## config.mk

```make
export PLATFORM = ihp-sg13g2
export DESIGN_NAME = fetch_stage_flat
export DESIGN_NICKNAME = d
export VERILOG_FILES = /design/src/rtl/fetch_stage_if.sv /design/src/rtl/fetch_stage.sv /design/src/flat_wrapper.sv
export SDC_FILE = /design/constraint.sdc
export NUM_CORES = 1
export LEC_CHECK = 0
export BUFFER_PORTS_ARGS = -buffer_cell sg13g2_buf_2
export CORE_MARGIN = 18
export CORE_UTILIZATION = 35
export CTS_BUF_LIST = sg13g2_buf_4 sg13g2_buf_8 sg13g2_buf_16
export CTS_CLUSTER_DIAMETER = 120
export DETAILED_ROUTE_END_ITERATION = 10
export GPL_TIMING_DRIVEN = 0
export PLACE_DENSITY = 0.52
export SETUP_SLACK_MARGIN = 0.1
export SYNTH_ARGS = -nofsm -noshare
export SYNTH_HDL_FRONTEND = slang
export SYNTH_SLANG_ARGS = --single-unit
```

## constraint.sdc

```tcl
create_clock -name clk -period 2 [get_ports clk]
set_clock_uncertainty 0.2 [all_clocks]
set_input_delay 0.4 -clock clk [delete_from_list [all_inputs] [get_ports clk]]
set_output_delay 0.4 -clock clk [all_outputs]
set_load 0.03 [all_outputs]
```

## src/rtl/fetch_stage_if.sv

```systemverilog
// Instruction-memory port of the fetch stage: one request per cycle,
// responses return in order, one per accepted request.
interface fetch_stage_if #(
   parameter int ADDRESS     = 32,
   parameter int INSTRUCTION = 32
);
   logic                   imem_req_valid;
   logic [ADDRESS-1:0]     imem_req_addr;
   logic                   imem_req_ready;
   logic                   imem_rsp_valid;
   logic [INSTRUCTION-1:0] imem_rsp_data;

   modport master (
      output imem_req_valid,
      output imem_req_addr,
      input  imem_req_ready,
      input  imem_rsp_valid,
      input  imem_rsp_data
   );

   modport slave (
      input  imem_req_valid,
      input  imem_req_addr,
      output imem_req_ready,
      output imem_rsp_valid,
      output imem_rsp_data
   );
endinterface

```

## src/rtl/fetch_stage.sv

```systemverilog
// IF-stage producer: issues PCs to instruction memory, queues returned words with their PCs.
// Latency: memory latency + 1 cycle to presentation; credit-limited issue, redirect/load obey IF/ID controls.

// Generic flushable FIFO; head is combinational, caller guarantees no overflow/underflow.
module fifo #(
   parameter int W     = 8,
   parameter int DEPTH = 2
) (
   input  logic                       clk,
   input  logic                       rst_n,
   input  logic                       flush,
   input  logic                       push,
   input  logic [W-1:0]               push_dat,
   input  logic                       pop,
   output logic [W-1:0]               head_dat,
   output logic [$clog2(DEPTH+1)-1:0] count
);
   localparam int PW = (DEPTH > 1) ? $clog2(DEPTH) : 1;
   localparam int CW = $clog2(DEPTH+1);

   logic [W-1:0]  mem [DEPTH];
   logic [PW-1:0] wr_ptr;
   logic [PW-1:0] rd_ptr;

   function automatic logic [PW-1:0] ptr_inc(input logic [PW-1:0] p);
      return (p == PW'(DEPTH-1)) ? '0 : p + 1'b1;
   endfunction

   always_ff @(posedge clk or negedge rst_n) begin
      if (!rst_n) begin
         wr_ptr <= '0;
         rd_ptr <= '0;
         count  <= '0;
      end else if (flush) begin
         wr_ptr <= '0;
         rd_ptr <= '0;
         count  <= '0;
      end else begin
         if (push) wr_ptr <= ptr_inc(wr_ptr);
         if (pop)  rd_ptr <= ptr_inc(rd_ptr);
         count <= count + CW'(push) - CW'(pop);
      end
   end

   always_ff @(posedge clk) begin
      if (push && !flush) mem[wr_ptr] <= push_dat;
   end

   assign head_dat = mem[rd_ptr];
endmodule

module fetch_stage #(
   parameter int               ADDRESS     = 32,
   parameter int               INSTRUCTION = 32,
   parameter logic [ADDRESS-1:0] RESET_PC  = '0,
   parameter int               DEPTH       = 2
) (
   input  logic                   clk,
   input  logic                   rst_n,
   fetch_stage_if.master          imem,
   input  logic                   next_select,
   input  logic                   branch_result,
   input  logic                   Jalr,
   input  logic [ADDRESS-1:0]     target_addr,
   input  logic                   load,
   output logic [ADDRESS-1:0]     pre_address_fetch,
   output logic [INSTRUCTION-1:0] instruction_fetch,
   output logic                   fetch_valid
);
   localparam int FCW = $clog2(DEPTH+1);
   // Dropped responses stack on top of live ones across back-to-back redirects.
   localparam int CW  = FCW + 4;

   typedef struct packed {
      logic [ADDRESS-1:0]     pc;
      logic [INSTRUCTION-1:0] instr;
   } fetch_entry_t;

   logic [ADDRESS-1:0] pc;
   logic               started;
   logic [CW-1:0]      outstanding;
   logic [CW-1:0]      drop_cnt;
   logic [CW:0]        credit_used;
   logic               redirect;
   logic               issue;
   logic               rsp_keep;
   logic               head_pop;
   logic [ADDRESS-1:0] tag_head;
   logic [FCW-1:0]     tag_count;
   logic [FCW-1:0]     data_count;
   fetch_entry_t       push_entry;
   fetch_entry_t       head_entry;

   assign redirect    = next_select | branch_result | Jalr;
   assign credit_used = {1'b0, outstanding - drop_cnt} + (CW+1)'(data_count);

   // started keeps the request line low for the first cycle out of reset.
   assign imem.imem_req_valid = started && !redirect && (credit_used < (CW+1)'(DEPTH));
   assign imem.imem_req_addr  = pc;
   assign issue               = imem.imem_req_valid && imem.imem_req_ready;

   assign rsp_keep = imem.imem_rsp_valid && (drop_cnt == '0) && !redirect && (tag_count != '0);
   assign head_pop = fetch_valid && !load && !redirect;

   assign push_entry.pc    = tag_head;
   assign push_entry.instr = imem.imem_rsp_data;

   always_ff @(posedge clk or negedge rst_n) begin
      if (!rst_n) begin
         started     <= 1'b0;
         pc          <= RESET_PC;
         outstanding <= '0;
         drop_cnt    <= '0;
      end else begin
         started <= 1'b1;
         if (redirect)   pc <= target_addr;
         else if (issue) pc <= pc + ADDRESS'(4);
         outstanding <= outstanding + CW'(issue) - CW'(imem.imem_rsp_valid);
         if (redirect)
            drop_cnt <= outstanding - CW'(imem.imem_rsp_valid);
         else if (imem.imem_rsp_valid && drop_cnt != '0)
            drop_cnt <= drop_cnt - 1'b1;
      end
   end

   fifo #(.W(ADDRESS), .DEPTH(DEPTH)) u_tag_q (
      .clk      (clk),
      .rst_n    (rst_n),
      .flush    (redirect),
      .push     (issue),
      .push_dat (pc),
      .pop      (rsp_keep),
      .head_dat (tag_head),
      .count    (tag_count)
   );

   fifo #(.W($bits(fetch_entry_t)), .DEPTH(DEPTH)) u_data_q (
      .clk      (clk),
      .rst_n    (rst_n),
      .flush    (redirect),
      .push     (rsp_keep),
      .push_dat (push_entry),
      .pop      (head_pop),
      .head_dat (head_entry),
      .count    (data_count)
   );

   assign fetch_valid       = (data_count != '0);
   assign pre_address_fetch = fetch_valid ? head_entry.pc    : '0;
   assign instruction_fetch = fetch_valid ? head_entry.instr : '0;
endmodule

```

## src/flat_wrapper.sv

```systemverilog
// flat-port wrapper written by rule: the top's interface ports become plain ports
module fetch_stage_flat 
#(
   parameter int               ADDRESS     = 32,
   parameter int               INSTRUCTION = 32,
   parameter logic [ADDRESS-1:0] RESET_PC  = '0,
   parameter int               DEPTH       = 2
)
  (clk, rst_n, next_select, branch_result, Jalr, target_addr, load, pre_address_fetch, instruction_fetch, fetch_valid, imem_imem_req_valid, imem_imem_req_addr, imem_imem_req_ready, imem_imem_rsp_valid, imem_imem_rsp_data);
  fetch_stage_if #(.ADDRESS(ADDRESS), .INSTRUCTION(INSTRUCTION)) imem_i ();
  input  logic clk;
  input  logic rst_n;
  input  logic next_select;
  input  logic branch_result;
  input  logic Jalr;
  input  logic [ADDRESS-1:0] target_addr;
  input  logic load;
  output logic [ADDRESS-1:0] pre_address_fetch;
  output logic [INSTRUCTION-1:0] instruction_fetch;
  output logic fetch_valid;
  output wire logic [$bits(imem_i.imem_req_valid)-1:0] imem_imem_req_valid;
  output wire logic [$bits(imem_i.imem_req_addr)-1:0] imem_imem_req_addr;
  input wire logic [$bits(imem_i.imem_req_ready)-1:0] imem_imem_req_ready;
  input wire logic [$bits(imem_i.imem_rsp_valid)-1:0] imem_imem_rsp_valid;
  input wire logic [$bits(imem_i.imem_rsp_data)-1:0] imem_imem_rsp_data;
  assign imem_imem_req_valid = imem_i.imem_req_valid;
  assign imem_imem_req_addr = imem_i.imem_req_addr;
  assign imem_i.imem_req_ready = imem_imem_req_ready;
  assign imem_i.imem_rsp_valid = imem_imem_rsp_valid;
  assign imem_i.imem_rsp_data = imem_imem_rsp_data;
  fetch_stage #(.ADDRESS(ADDRESS), .INSTRUCTION(INSTRUCTION), .RESET_PC(RESET_PC), .DEPTH(DEPTH)) u_core (.clk(clk), .rst_n(rst_n), .imem(imem_i), .next_select(next_select), .branch_result(branch_result), .Jalr(Jalr), .target_addr(target_addr), .load(load), .pre_address_fetch(pre_address_fetch), .instruction_fetch(instruction_fetch), .fetch_valid(fetch_valid));
endmodule
```

## ihp-sg13g2_excerpts/config.mk

```make
# Some lines of ihp-sg13g2/config.mk
# A value set with ?= is a default, which the design's own settings replace.
export DONT_USE_CELLS += \
sg13g2_lgcp_1 \
sg13g2_sighold \
sg13g2_slgcp_1 \
sg13g2_dfrbp_2
export MIN_ROUTING_LAYER    ?= Metal2
export MAX_ROUTING_LAYER    ?= Metal5
```

## ihp-sg13g2_excerpts/tech.lef

```lef
# Some lines of ihp-sg13g2/lef/sg13g2_tech.lef
LAYER Metal2
  TYPE ROUTING ;
  DIRECTION VERTICAL ;
  PITCH 0.48 ;
  WIDTH 0.20 ;
END Metal2
LAYER Metal3
  TYPE ROUTING ;
  DIRECTION HORIZONTAL ;
  PITCH 0.42 ;
  WIDTH 0.20 ;
END Metal3
LAYER Metal4
  TYPE ROUTING ;
  DIRECTION VERTICAL ;
  PITCH 0.48 ;
  WIDTH 0.20 ;
END Metal4
LAYER Metal5
  TYPE ROUTING ;
  DIRECTION HORIZONTAL ;
  PITCH 0.42 ;
  WIDTH 0.20 ;
END Metal5
# Some lines of ihp-sg13g2/lef/sg13g2_stdcell.lef
SITE CoreSite
  CLASS CORE ;
  SIZE 0.48 BY 3.78 ;
END CoreSite
```

## ihp-sg13g2_excerpts/setRC.tcl

```tcl
# Some lines of ihp-sg13g2/setRC.tcl
# kohm/um and pF/um, for estimates until the routed wires are extracted.
set_layer_rc -layer Metal2 -resistance 2.53519E-03 -capacitance 1.69121E-04
set_layer_rc -layer Metal3 -resistance 1.54329E-03 -capacitance 1.82832E-04
set_layer_rc -layer Metal4 -resistance 6.31424E-04 -capacitance 1.66454E-04
set_layer_rc -layer Metal5 -resistance 6.84051E-04 -capacitance 8.57431E-05
set_wire_rc -signal -resistance 2.07259E-03 -capacitance 1.73072E-04
set_wire_rc -clock -resistance 2.48603E-03 -capacitance 1.44812E-04
```

## ihp-sg13g2_excerpts/cells.lib

```liberty
/* An excerpt, not the whole library; the values are those that the flow read. It holds, for a
   selection of cell families, the type with the most instances after synthesis of run 1. It also
   covers part of the worst setup path after layout of run 1. Some of that path's arcs have their
   delay table, with only the index points near the path's slews and loads. Where several tables fit
   an arc's edges, the slowest sets its delay; tables that set no delay on this path are left out.
   Everything else is left out. */
/* ihp-sg13g2/lib/sg13g2_stdcell_typ_1p20V_25C.lib */
library (sg13g2_stdcell_typ_1p20V_25C) {
  delay_model : table_lookup;
  capacitive_load_unit (1,pf);
  leakage_power_unit : "1pW";
  time_unit : "1ns";
  voltage_unit : "1V";
  nom_temperature : 25;
  nom_voltage : 1.2;
  operating_conditions (sg13g2_stdcell_typ_1p20V_25C) {
    process : 1;
    temperature : 25;
    voltage : 1.2;
  }
  lu_table_template (TIMING_DELAY_7x7ds1) {
    variable_1 : input_net_transition;
    variable_2 : total_output_net_capacitance;
  }
  cell (sg13g2_a21oi_1) {
    area : 9.072;
    cell_leakage_power : 114.477;
    pin (Y) {
      direction : "output";
      function : "!((A1*A2)+B1)";
    }
    pin (A1) {
      direction : "input";
      capacitance : 0.00301392;
    }
    pin (A2) {
      direction : "input";
      capacitance : 0.00304949;
    }
    pin (B1) {
      direction : "input";
      capacitance : 0.00287829;
    }
  }
  cell (sg13g2_a221oi_1) {
    area : 14.5152;
    pin (Y) {
      direction : "output";
      function : "!((A1*A2)+(B1*B2)+C1)";
      timing () {
        related_pin : "B2";
        timing_sense : negative_unate;
        timing_type : combinational;
        when : "(A1 * !A2 * B1 * !C1)";
        cell_fall (TIMING_DELAY_7x7ds1) {
          index_1 ("0.0186, 0.0966");
          index_2 ("0.001, 0.0234, 0.039");
          values ( \
            "0.0498867, 0.144557, 0.208951", \
            "0.0800068, 0.18212, 0.247017" \
          );
        }
      }
    }
    pin (A1) {
      direction : "input";
      capacitance : 0.00296655;
    }
    pin (A2) {
      direction : "input";
      capacitance : 0.00300247;
    }
    pin (B1) {
      direction : "input";
      capacitance : 0.00292453;
    }
    pin (B2) {
      direction : "input";
      capacitance : 0.00302059;
    }
    pin (C1) {
      direction : "input";
      capacitance : 0.0028559;
    }
  }
  cell (sg13g2_buf_16) {
    area : 45.36;
    pin (X) {
      direction : "output";
      function : "A";
      timing () {
        related_pin : "A";
        timing_sense : positive_unate;
        timing_type : combinational;
        cell_fall (TIMING_DELAY_7x7ds1) {
          index_1 ("0.0186, 0.0966");
          index_2 ("0.001, 0.3744, 0.624");
          values ( \
            "0.0631229, 0.12956, 0.165312", \
            "0.100157, 0.167888, 0.203552" \
          );
        }
      }
    }
    pin (A) {
      direction : "input";
      capacitance : 0.0170499;
    }
  }
  cell (sg13g2_dfrbpq_1) {
    area : 48.9888;
    cell_leakage_power : 510.516;
    pin (Q) {
      direction : "output";
      function : "IQ";
    }
    pin (CLK) {
      direction : "input";
      capacitance : 0.00276968;
    }
    pin (D) {
      direction : "input";
      capacitance : 0.00141962;
    }
    pin (RESET_B) {
      direction : "input";
      capacitance : 0.00508666;
    }
    ff (IQ,IQN) {
      clear : "RESET_B'";
      clocked_on : "CLK";
      next_state : "D";
    }
  }
  cell (sg13g2_mux2_1) {
    area : 18.144;
    cell_leakage_power : 246.339;
    pin (X) {
      direction : "output";
      function : "(!S*A0)+(S*A1)";
    }
    pin (A0) {
      direction : "input";
      capacitance : 0.00278055;
    }
    pin (A1) {
      direction : "input";
      capacitance : 0.00288461;
    }
    pin (S) {
      direction : "input";
      capacitance : 0.00505031;
    }
  }
  cell (sg13g2_nand2_1) {
    area : 7.2576;
    cell_leakage_power : 81.2456;
    pin (Y) {
      direction : "output";
      function : "!(A*B)";
    }
    pin (A) {
      direction : "input";
      capacitance : 0.00288593;
    }
    pin (B) {
      direction : "input";
      capacitance : 0.00297812;
    }
  }
  cell (sg13g2_nor2b_2) {
    area : 12.7008;
    pin (Y) {
      direction : "output";
      function : "!(A+!B_N)";
      timing () {
        related_pin : "B_N";
        timing_sense : positive_unate;
        timing_type : combinational;
        cell_rise (TIMING_DELAY_7x7ds1) {
          index_1 ("0.0186, 0.0966");
          index_2 ("0.001, 0.0468");
          values ( \
            "0.0785573, 0.213982", \
            "0.116584, 0.252127" \
          );
        }
      }
    }
    pin (A) {
      direction : "input";
      capacitance : 0.00567165;
    }
    pin (B_N) {
      direction : "input";
      capacitance : 0.00268047;
    }
  }
  cell (sg13g2_o21ai_1) {
    area : 9.072;
    cell_leakage_power : 126.64;
    pin (Y) {
      direction : "output";
      function : "!((A1+A2)*B1)";
    }
    pin (A1) {
      direction : "input";
      capacitance : 0.00337155;
    }
    pin (A2) {
      direction : "input";
      capacitance : 0.0033406;
    }
    pin (B1) {
      direction : "input";
      capacitance : 0.00320963;
    }
  }
  cell (sg13g2_xor2_1) {
    area : 14.5152;
    pin (X) {
      direction : "output";
      function : "(A^B)";
      timing () {
        related_pin : "A";
        timing_sense : positive_unate;
        timing_type : combinational;
        when : "!B";
        cell_rise (TIMING_DELAY_7x7ds1) {
          index_1 ("0.0186, 0.0966, 0.174");
          index_2 ("0.001, 0.0234");
          values ( \
            "0.0718354, 0.20564", \
            "0.108702, 0.241829", \
            "0.133612, 0.266107" \
          );
        }
      }
    }
    pin (A) {
      direction : "input";
      capacitance : 0.00574527;
    }
    pin (B) {
      direction : "input";
      capacitance : 0.00513561;
    }
  }
}
```

The excerpt's cells in the synthesized netlist of run 1

Instances and area:

| library cell                  | number | area (µm²) |
|---|---|---|
| dfrbpq_1                      | 245    | 12002.3 |
| mux2_1                        | 154    | 2794.2 |
| a21oi_1                       | 134    | 1215.6 |
| nand2_1                       | 127    | 921.7 |
| o21ai_1                       | 66     | 598.8 |
| xor2_1                        | 8      | 116.1 |
| a221oi_1                      | 2      | 29.0 |
| nor2b_2                       | 2      | 25.4 |
| types not in the excerpt (27) | 449    | 4428.2 |
| total                         | 1187   | 22131.3 |

Worst setup path after layout of run 1, arc by arc

With extracted wires. A load is pins plus wire; the timer also models wire resistance, so a delay can differ from the table's value at that load.

Kind: reg2out
Launch clock arrival: 0.2988 ns

Arc by arc:

| library cell | timing arc | transitions  | wire delay to the input (ns) | input transition (ns) | output load (pF) | arc delay (ns) | output arrival (ns) |
|---|---|---|---|---|---|---|---|
| dfrbpq_1     | CLK to Q   | rise to rise | 0.0000                       | 0.0279                | 0.0092           | 0.1847         | 0.4835 |
| buf_8        | A to X     | rise to rise | 0.0000                       | 0.0470                | 0.0178           | 0.0762         | 0.5598 |
| nor2b_2      | B_N to Y   | rise to rise | 0.0001                       | 0.0234                | 0.0140           | 0.1192         | 0.6791 |
| xor2_1       | A to X     | rise to rise | 0.0001                       | 0.0782                | 0.0047           | 0.1222         | 0.8014 |
| a221oi_1     | B2 to Y    | rise to fall | 0.0000                       | 0.0689                | 0.0044           | 0.0845         | 0.8859 |
| buf_2        | A to X     | fall to fall | 0.0000                       | 0.0762                | 0.0372           | 0.1368         | 1.0227 |
| buf_8        | A to X     | fall to fall | 0.0009                       | 0.0699                | 0.0206           | 0.0944         | 1.1181 |
| buf_16       | A to X     | fall to fall | 0.0002                       | 0.0247                | 0.0288           | 0.0709         | 1.1892 |
| nor3_2       | B to Y     | fall to rise | 0.0007                       | 0.0214                | 0.0107           | 0.1088         | 1.2988 |
| buf_8        | A to X     | rise to rise | 0.0001                       | 0.1013                | 0.0351           | 0.1085         | 1.4074 |

Data arrival time: 1.4081 ns
Data required time: 1.4000 ns
Path slack: -0.0081 ns

==> results of run 1 <==
worst max-delay path: stages, from the launching register on:
cell and delay [ps]:
dfrbpq_1 180, buf_8 80, nor2b_2 120, xor2_1 120, a221oi_1 80, buf_2 140
buf_8 90, buf_16 70, nor3_2 110, buf_8 110
kinds of logic after synthesis:
family	Yosys count	synth area share, %
AO/OA/AOI/OAI	225	9.48
XOR/XNOR	27	1.77
buffers and inverters	136	6.12
flip-flops	245	54.2
multiplexers	154	12.6
other	1	0.0328
AND/OR/NAND/NOR	399	15.7
cell usage in the layout (no fill, tap or decap), types with 13 or more instances in the layout:
cell type	count
a21oi_1	85
a21oi_2	49
a22oi_1	20
buf_1	106
buf_16	93
buf_2	170
buf_4	21
buf_8	81
dfrbpq_1	237
inv_1	26
mux2_1	154
nand2_1	121
nand2b_1	71
nand3_1	14
nor2_1	61
nor2b_1	35
nor3_1	15
nor4_1	13
o21ai_1	66
tiehi	193
xnor2_1	19
state kept, by name (all words and copies together) (netlist names):
signal and count:
u_core.u_tag_q.count 2, u_core.u_tag_q.wr_ptr 1, u_core.imem.imem_req_addr 32, u_core.started 1, u_core.u_tag_q.mem 64, u_core.u_data_q.rd_ptr 1
u_core.u_tag_q.rd_ptr 1, u_core.u_data_q.wr_ptr 1, u_core.drop_cnt 6, u_core.u_data_q.mem 128, u_core.u_data_q.count 2, u_core.outstanding 6
how the worst max path moves through the flow:
stage                             startpoint                             to  slack (ps)  cells after the start
after floorplan                  next_select       u_core.u_tag_q.mem[0][4]         130                     10
final                     u_core.drop_cnt[0]            imem_imem_req_valid          -8                      9
after CTS                 u_core.drop_cnt[4]            imem_imem_req_valid         -30                      9
after global routing      u_core.drop_cnt[0]            imem_imem_req_valid        -100                      9
after global placement           next_select  u_core.imem.imem_req_addr[28]        -180                     10
after detailed placement       branch_result     u_core.u_data_q.mem[0][59]        -760                     13
repair_timing:
item                                    in CTS  in global routing
setup buffers                               30                 41
pin swaps                                   19                 32
gates cloned                                 0                  0
gates resized for setup                    284                145
endpoints found under the setup margin     263                250
final cells by class:
type	instances	area share [%]
sequential	245	38.2
multi-input combinational	805	29.0
timing repair buffer	320	15.1
buffer	109	7.41
clock buffer	42	5.37
tie	193	4.46
inverter	27	0.473
where the power goes:
part | internal, mW | switching (mW)
Combinational | 0.904 | 0.848
Clock | 2.69 | 1.51
Sequential | 7.16 | 0.149
per-layer routing:
metal / vias to the layer above / wire length, um / track usage (%)
Metal3: 111 / 23600 / 13.3
Metal2: 4402 / 27600 / 19.8
Metal1: 5178 / - / -
Metal5: - / 0 / 0
Metal4: 0 / 1510 / 0.104
==> metrics.cfg, run 1 <==
[status]
status = finished with violations
violations = negative setup slack

[sta]
tightest_slew_ps = 457
slew_headroom_pct = 81.8
fin_crit_sh_pct = 100
fin_ws_ps = -8.13
finalCriticalPeriod_ps = 2010
maxSlewViolCount = 0
holdWs_ps = 63.8
rsz0062_at_grt = yes
fmax_mhz = 498
setup_viol = 1
drv_fanout = 0
hold_violations = 0
setup_tns_ps = -8.13

[route]
drc = 0
drt_iter0_drc = 426
drtPass1Iterations = 4
wl_per_cell_um = 30.3
avgViaCountPerCell = 5.57
num_vias = 9691
drtAntennaViolNets = 0
postRouteWirelength_um = 52700

[critical_path]
crit_required_ps = 1400
crit_path_start_kind = register
endpoint_kind = primary output
r2r_start = u_core.drop_cnt[0]
cp.arrival_ps = 1410
regToRegSetupSlack_ps = 60
r2r-end = u_core.u_data_q.mem[0][62]
worstPathMaxFanout = 5
crit_type = reg -> out
ff2ff_path_depth = 14

[power_and_ir_drop]
power_leakage_nw = 2210
p_per_area_nw_per_um2 = 422
power_mw = 13.3
peakVddDrop_mv = 9.17

[finish]
area_growth_pct = 42.0
n_antenna_cell = 0
stdcell_count = 1741
multi_input_area_sq_um = 9120
nFillCells = 3509
final_nets = 1813
final_area_sq_um = 31400
final-seq-area_sq_um = 12000
layout-drive-gt1-share_pct = 25.7
utilization_pct = 50.2

[worst_hold_path]
min_path_cells = 3
worstHoldEndpoint = u_core.imem.imem_req_addr[7]
hp-class = in -> reg
hold_start = target_addr[7]

[clocking]
insertion_delay_ps = 300
clock_path_buffers = 3
cts_tree = done
postCtsHoldBufs = 0
htree_num_levels = 3
clk_pin_slew_worst_paths_ps = 30
cts-root-buf = buf_8
numCtsBuffers = 40
numClockSinks = 245

[synth]
synth_area_sq_um = 22100
synthCells = 1187
synth_common_cells = dfrbpq_1, mux2_1, a21oi_1, nand2_1, nand2b_1
ys_warn_count = 1
synth_seq_area_share_pct = 54.2
synth_top_area_cell = dfrbpq_1
synth_top_area_share_pct = 54.2
synth.area.top_cells = dfrbpq_1, mux2_1, a21oi_1
synth_cell_types = 35
ys.flop_type = dfrbpq_1
ys_ff_latch = 245
syn_avg_cell_area_sq_um = 18.6
synth.most_common_cell = dfrbpq_1

[global_route]
antenna_found_initial = 0
grt_util_all_layers_pct = 8.15
grt_max_degree = 9
overflow = 0
grt_pass1_vias = 10400
grt_first_pass_wirelength_um = 76300

[place]
port_buffers = 167
gp_congestion = 0.494
dp.cells = 1628
dpl.hpwl_um = 40000
placed_area_sq_um = 25600
pre_cts_slack_ps = -758

[floorplanning]
die_w_um = 287
num_rows = 66
io_pins = 170
die_y_um = 287
design.core.area_sq_um = 62600
die_area_sq_um = 82600
nWellTaps = 0
start_util_pct = 35.3

[flow_run]
drv_cap = 0

(Power assumes the default switching activity.)
==> run 2: changes to the inputs <==
- ABC_AREA: unset -> 1
==> run 2 against run 1 <==
Effect of this change:
- the run still ends with negative setup slack unresolved
- critical path depth rose by 22
- highest routed layer unchanged
- cell area decreased by 0.87%
- largest power group unchanged
- register-to-register slack worse by 820 ps
- sequential share of layout area increased by 0.32 points
- synthesized cell count increased by 6.6%
- worst setup slack worse by 750 ps
- clock-buffer cell count unchanged
- global-route usage increased by 0.44 points
- total power decreased by 7.7%
- hold slack improved by 9.6 ps
- core utilization increased by 2.3 points
- routed wire length increased by 1.4%
==> metrics.cfg, run 2 <==
[finish]
final_area_sq_um = 31200
top_register = u_core.u_data_q.mem
area_growth_pct = 47.5
layout_common_cells = dfrbpq_1, o21ai_1, buf_2, tiehi, inv_1
layout.cells.most_common = dfrbpq_1
layout-drive-gt1-share_pct = 25.2
largest_reg_flops = 128
n_antenna_cell = 0
final_nets = 1950
nFillCells = 3298

[floorplanning]
io_pins = 170
start_util_pct = 35.6
design.core.area_sq_um = 59300
die_w_um = 282
die_y_um = 282
num_rows = 64
die_area_sq_um = 79300
nWellTaps = 0

[critical_path]
crit_top_cell = buf_1
regToRegSetupSlack_ps = -760
crit_buf_inv = 27
crit_required_ps = 1970
critPathTopFamily = buffers and inverters
crit_path_start_kind = register
slowest_stage = dfrbpq_2
crit_type = reg -> reg
max_stage_delay_ps = 210
endpoint_kind = register
cp.arrival_ps = 2720
worstPathMaxFanout = 3

[global_route]
grt_first_pass_wirelength_um = 78300
grt_pass1_vias = 10800
grt_max_degree = 9
grt_util_all_layers_pct = 8.59
overflow = 0
antenna_found_initial = 0

[route]
drc = 0
postRouteWirelength_um = 53400
drtAntennaViolNets = 0
drt_iter0_drc = 425
avgViaCountPerCell = 5.47
dr_wl_metal4_um = 1200
drtPass1Iterations = 5
routed-wl-metal3_um = 24700
num_vias = 10300
wl_per_cell_um = 28.5
metal2_length_um = 27600

[sta]
slew_headroom_pct = 85.7
fmax_mhz = 363
drv_fanout = 0
hold_violations = 0
fin_crit_sh_pct = 138
fin_ws_ps = -758
tightest_slew_ps = 359
rsz0062_at_grt = yes
maxSlewViolCount = 0
finalCriticalPeriod_ps = 2760
setup_viol = 102
holdWs_ps = 73.4

[synth]
synth_area_sq_um = 21100
ys_ff_latch = 245
synth_seq_area_share_pct = 56.8
ys.flop_type = dfrbpq_1
synth_top_area_share_pct = 56.8
synth.most_common_cell = dfrbpq_1
ys_warn_count = 1
synth_common_cells = dfrbpq_1, o21ai_1, nand2_1, inv_1, nor2_1
synth.area.top_cells = dfrbpq_1, o21ai_1, nand2_1
synth_cell_types = 28
synthCells = 1265
synth_top_area_cell = dfrbpq_1
syn_avg_cell_area_sq_um = 16.7

[flow_run]
drv_cap = 0

[clocking]
clock_path_buffers = 3
numClockSinks = 245
clk_pin_slew_worst_paths_ps = 30
insertion_delay_ps = 290
cts_tree = done
htree_num_levels = 3
cts-root-buf = buf_8
numCtsBuffers = 40

[status]
violations = negative setup slack
status = finished with violations

[place]
pre_cts_slack_ps = -1160
dpl.hpwl_um = 39900
gp_congestion = 0.525
placed_area_sq_um = 25300
port_buffers = 169

[power_and_ir_drop]
p_per_area_nw_per_um2 = 392
power_leakage_nw = 2020
peakVddDrop_mv = 7.52

[worst_hold_path]
hp-class = in -> reg

run 2: cell count changes in the layout (fill, tap and decap cells not counted), moves of 15 or more:
cell / before / now
nand2b_1: 71 / 6
nand2_1: 121 / 137
nand2_2: 7 / 33
a21oi_2: 49 / 5
a221oi_1: 2 / 32
o21ai_1: 66 / 206
buf_2: 170 / 193
nor2_2: 1 / 19
inv_1: 26 / 148
mux2_1: 154 / 64
nor2_1: 61 / 79
buf_8: 81 / 66
nor2b_1: 35 / 0
run 2: worst reg2reg max path, delay by kind of cell (launching register included):
kind            cells  stage delay (ps)
compound gates      2              180
flops               1              210
simple gates        2              200
buf+inv            27             1820
run 2: where the power goes:
| group | switching [mW] | internal, mW |
|---|---|---|
| Combinational | 0.680 | 0.502 |
| Sequential | 0.130 | 6.75 |
| Clock | 1.48 | 2.69 |
run 2: metal layers:
layer	GRT usage, %	up-vias	part of all wire, %
Metal1	-	5466	-
Metal2	20.2	4670	52
Metal5	0	-	0
Metal4	0.384	0	2.2
Metal3	14.4	136	46
run 2: through the flow:
stage	TNS, ps	util [%]	power, mW	instances
6_report	-25770	52.5	12.2	1878
5_1_grt	-38010	52.5	12.6	1878
4_1_cts	-21220	50.5	12.2	1856
3_3_place_gp	-73650	41.6	7.87	1626
2_1_floorplan	-5230	-	7.59	1457
3_5_place_dp	-174350	42.6	7.90	1711
run 2: path summary, 6_finish.rpt:
| path | cells past startpoint | from | end |
|---|---|---|---|
| worst max-delay path | 31 | u_core.imem.imem_req_addr[2] | u_core.imem.imem_req_addr[6] |
| worst min-delay path | 3 | imem_imem_rsp_data[20] | u_core.u_data_q.mem[1][20] |
| worst max register to register | 31 | u_core.imem.imem_req_addr[2] | u_core.imem.imem_req_addr[6] |
| worst min register to register | 2 | u_core.u_tag_q.mem[1][22] | u_core.u_tag_q.mem[1][22] |
| max in group asynchronous | 4 | rst_n | u_core.drop_cnt[2] |
| min in group asynchronous | 2 | rst_n | u_core.imem.imem_req_addr[24] |
run 2: cell families after synthesis:
family	share of synthesized area, %
mux	5.50
xor+xnor	2.20
other cells	0.0344
simple gates	11.8
compound gates	16.4
buf+inv	7.18
flops	56.8
run 2: area by class of cell:
cell class              instances  area (sq um)  area share [%]
multi-input cells             773          7850            25.2
flip-flops and latches        245         12000            38.6
tie cells                     193          1400            4.50
inverters                     159           907            2.91
plain buffers                  87          1750            5.63
repair buffers                379          5540            17.8
clock buffers                  42          1690            5.42
run 2: repair_timing:
item,4_1_cts,5_1_grt
setup buffers,103,22
endpoints found under the hold margin,0,0
pin swaps,48,49
hold buffers,0,0
gates resized for setup,294,144
setup endpoints to repair,295,273
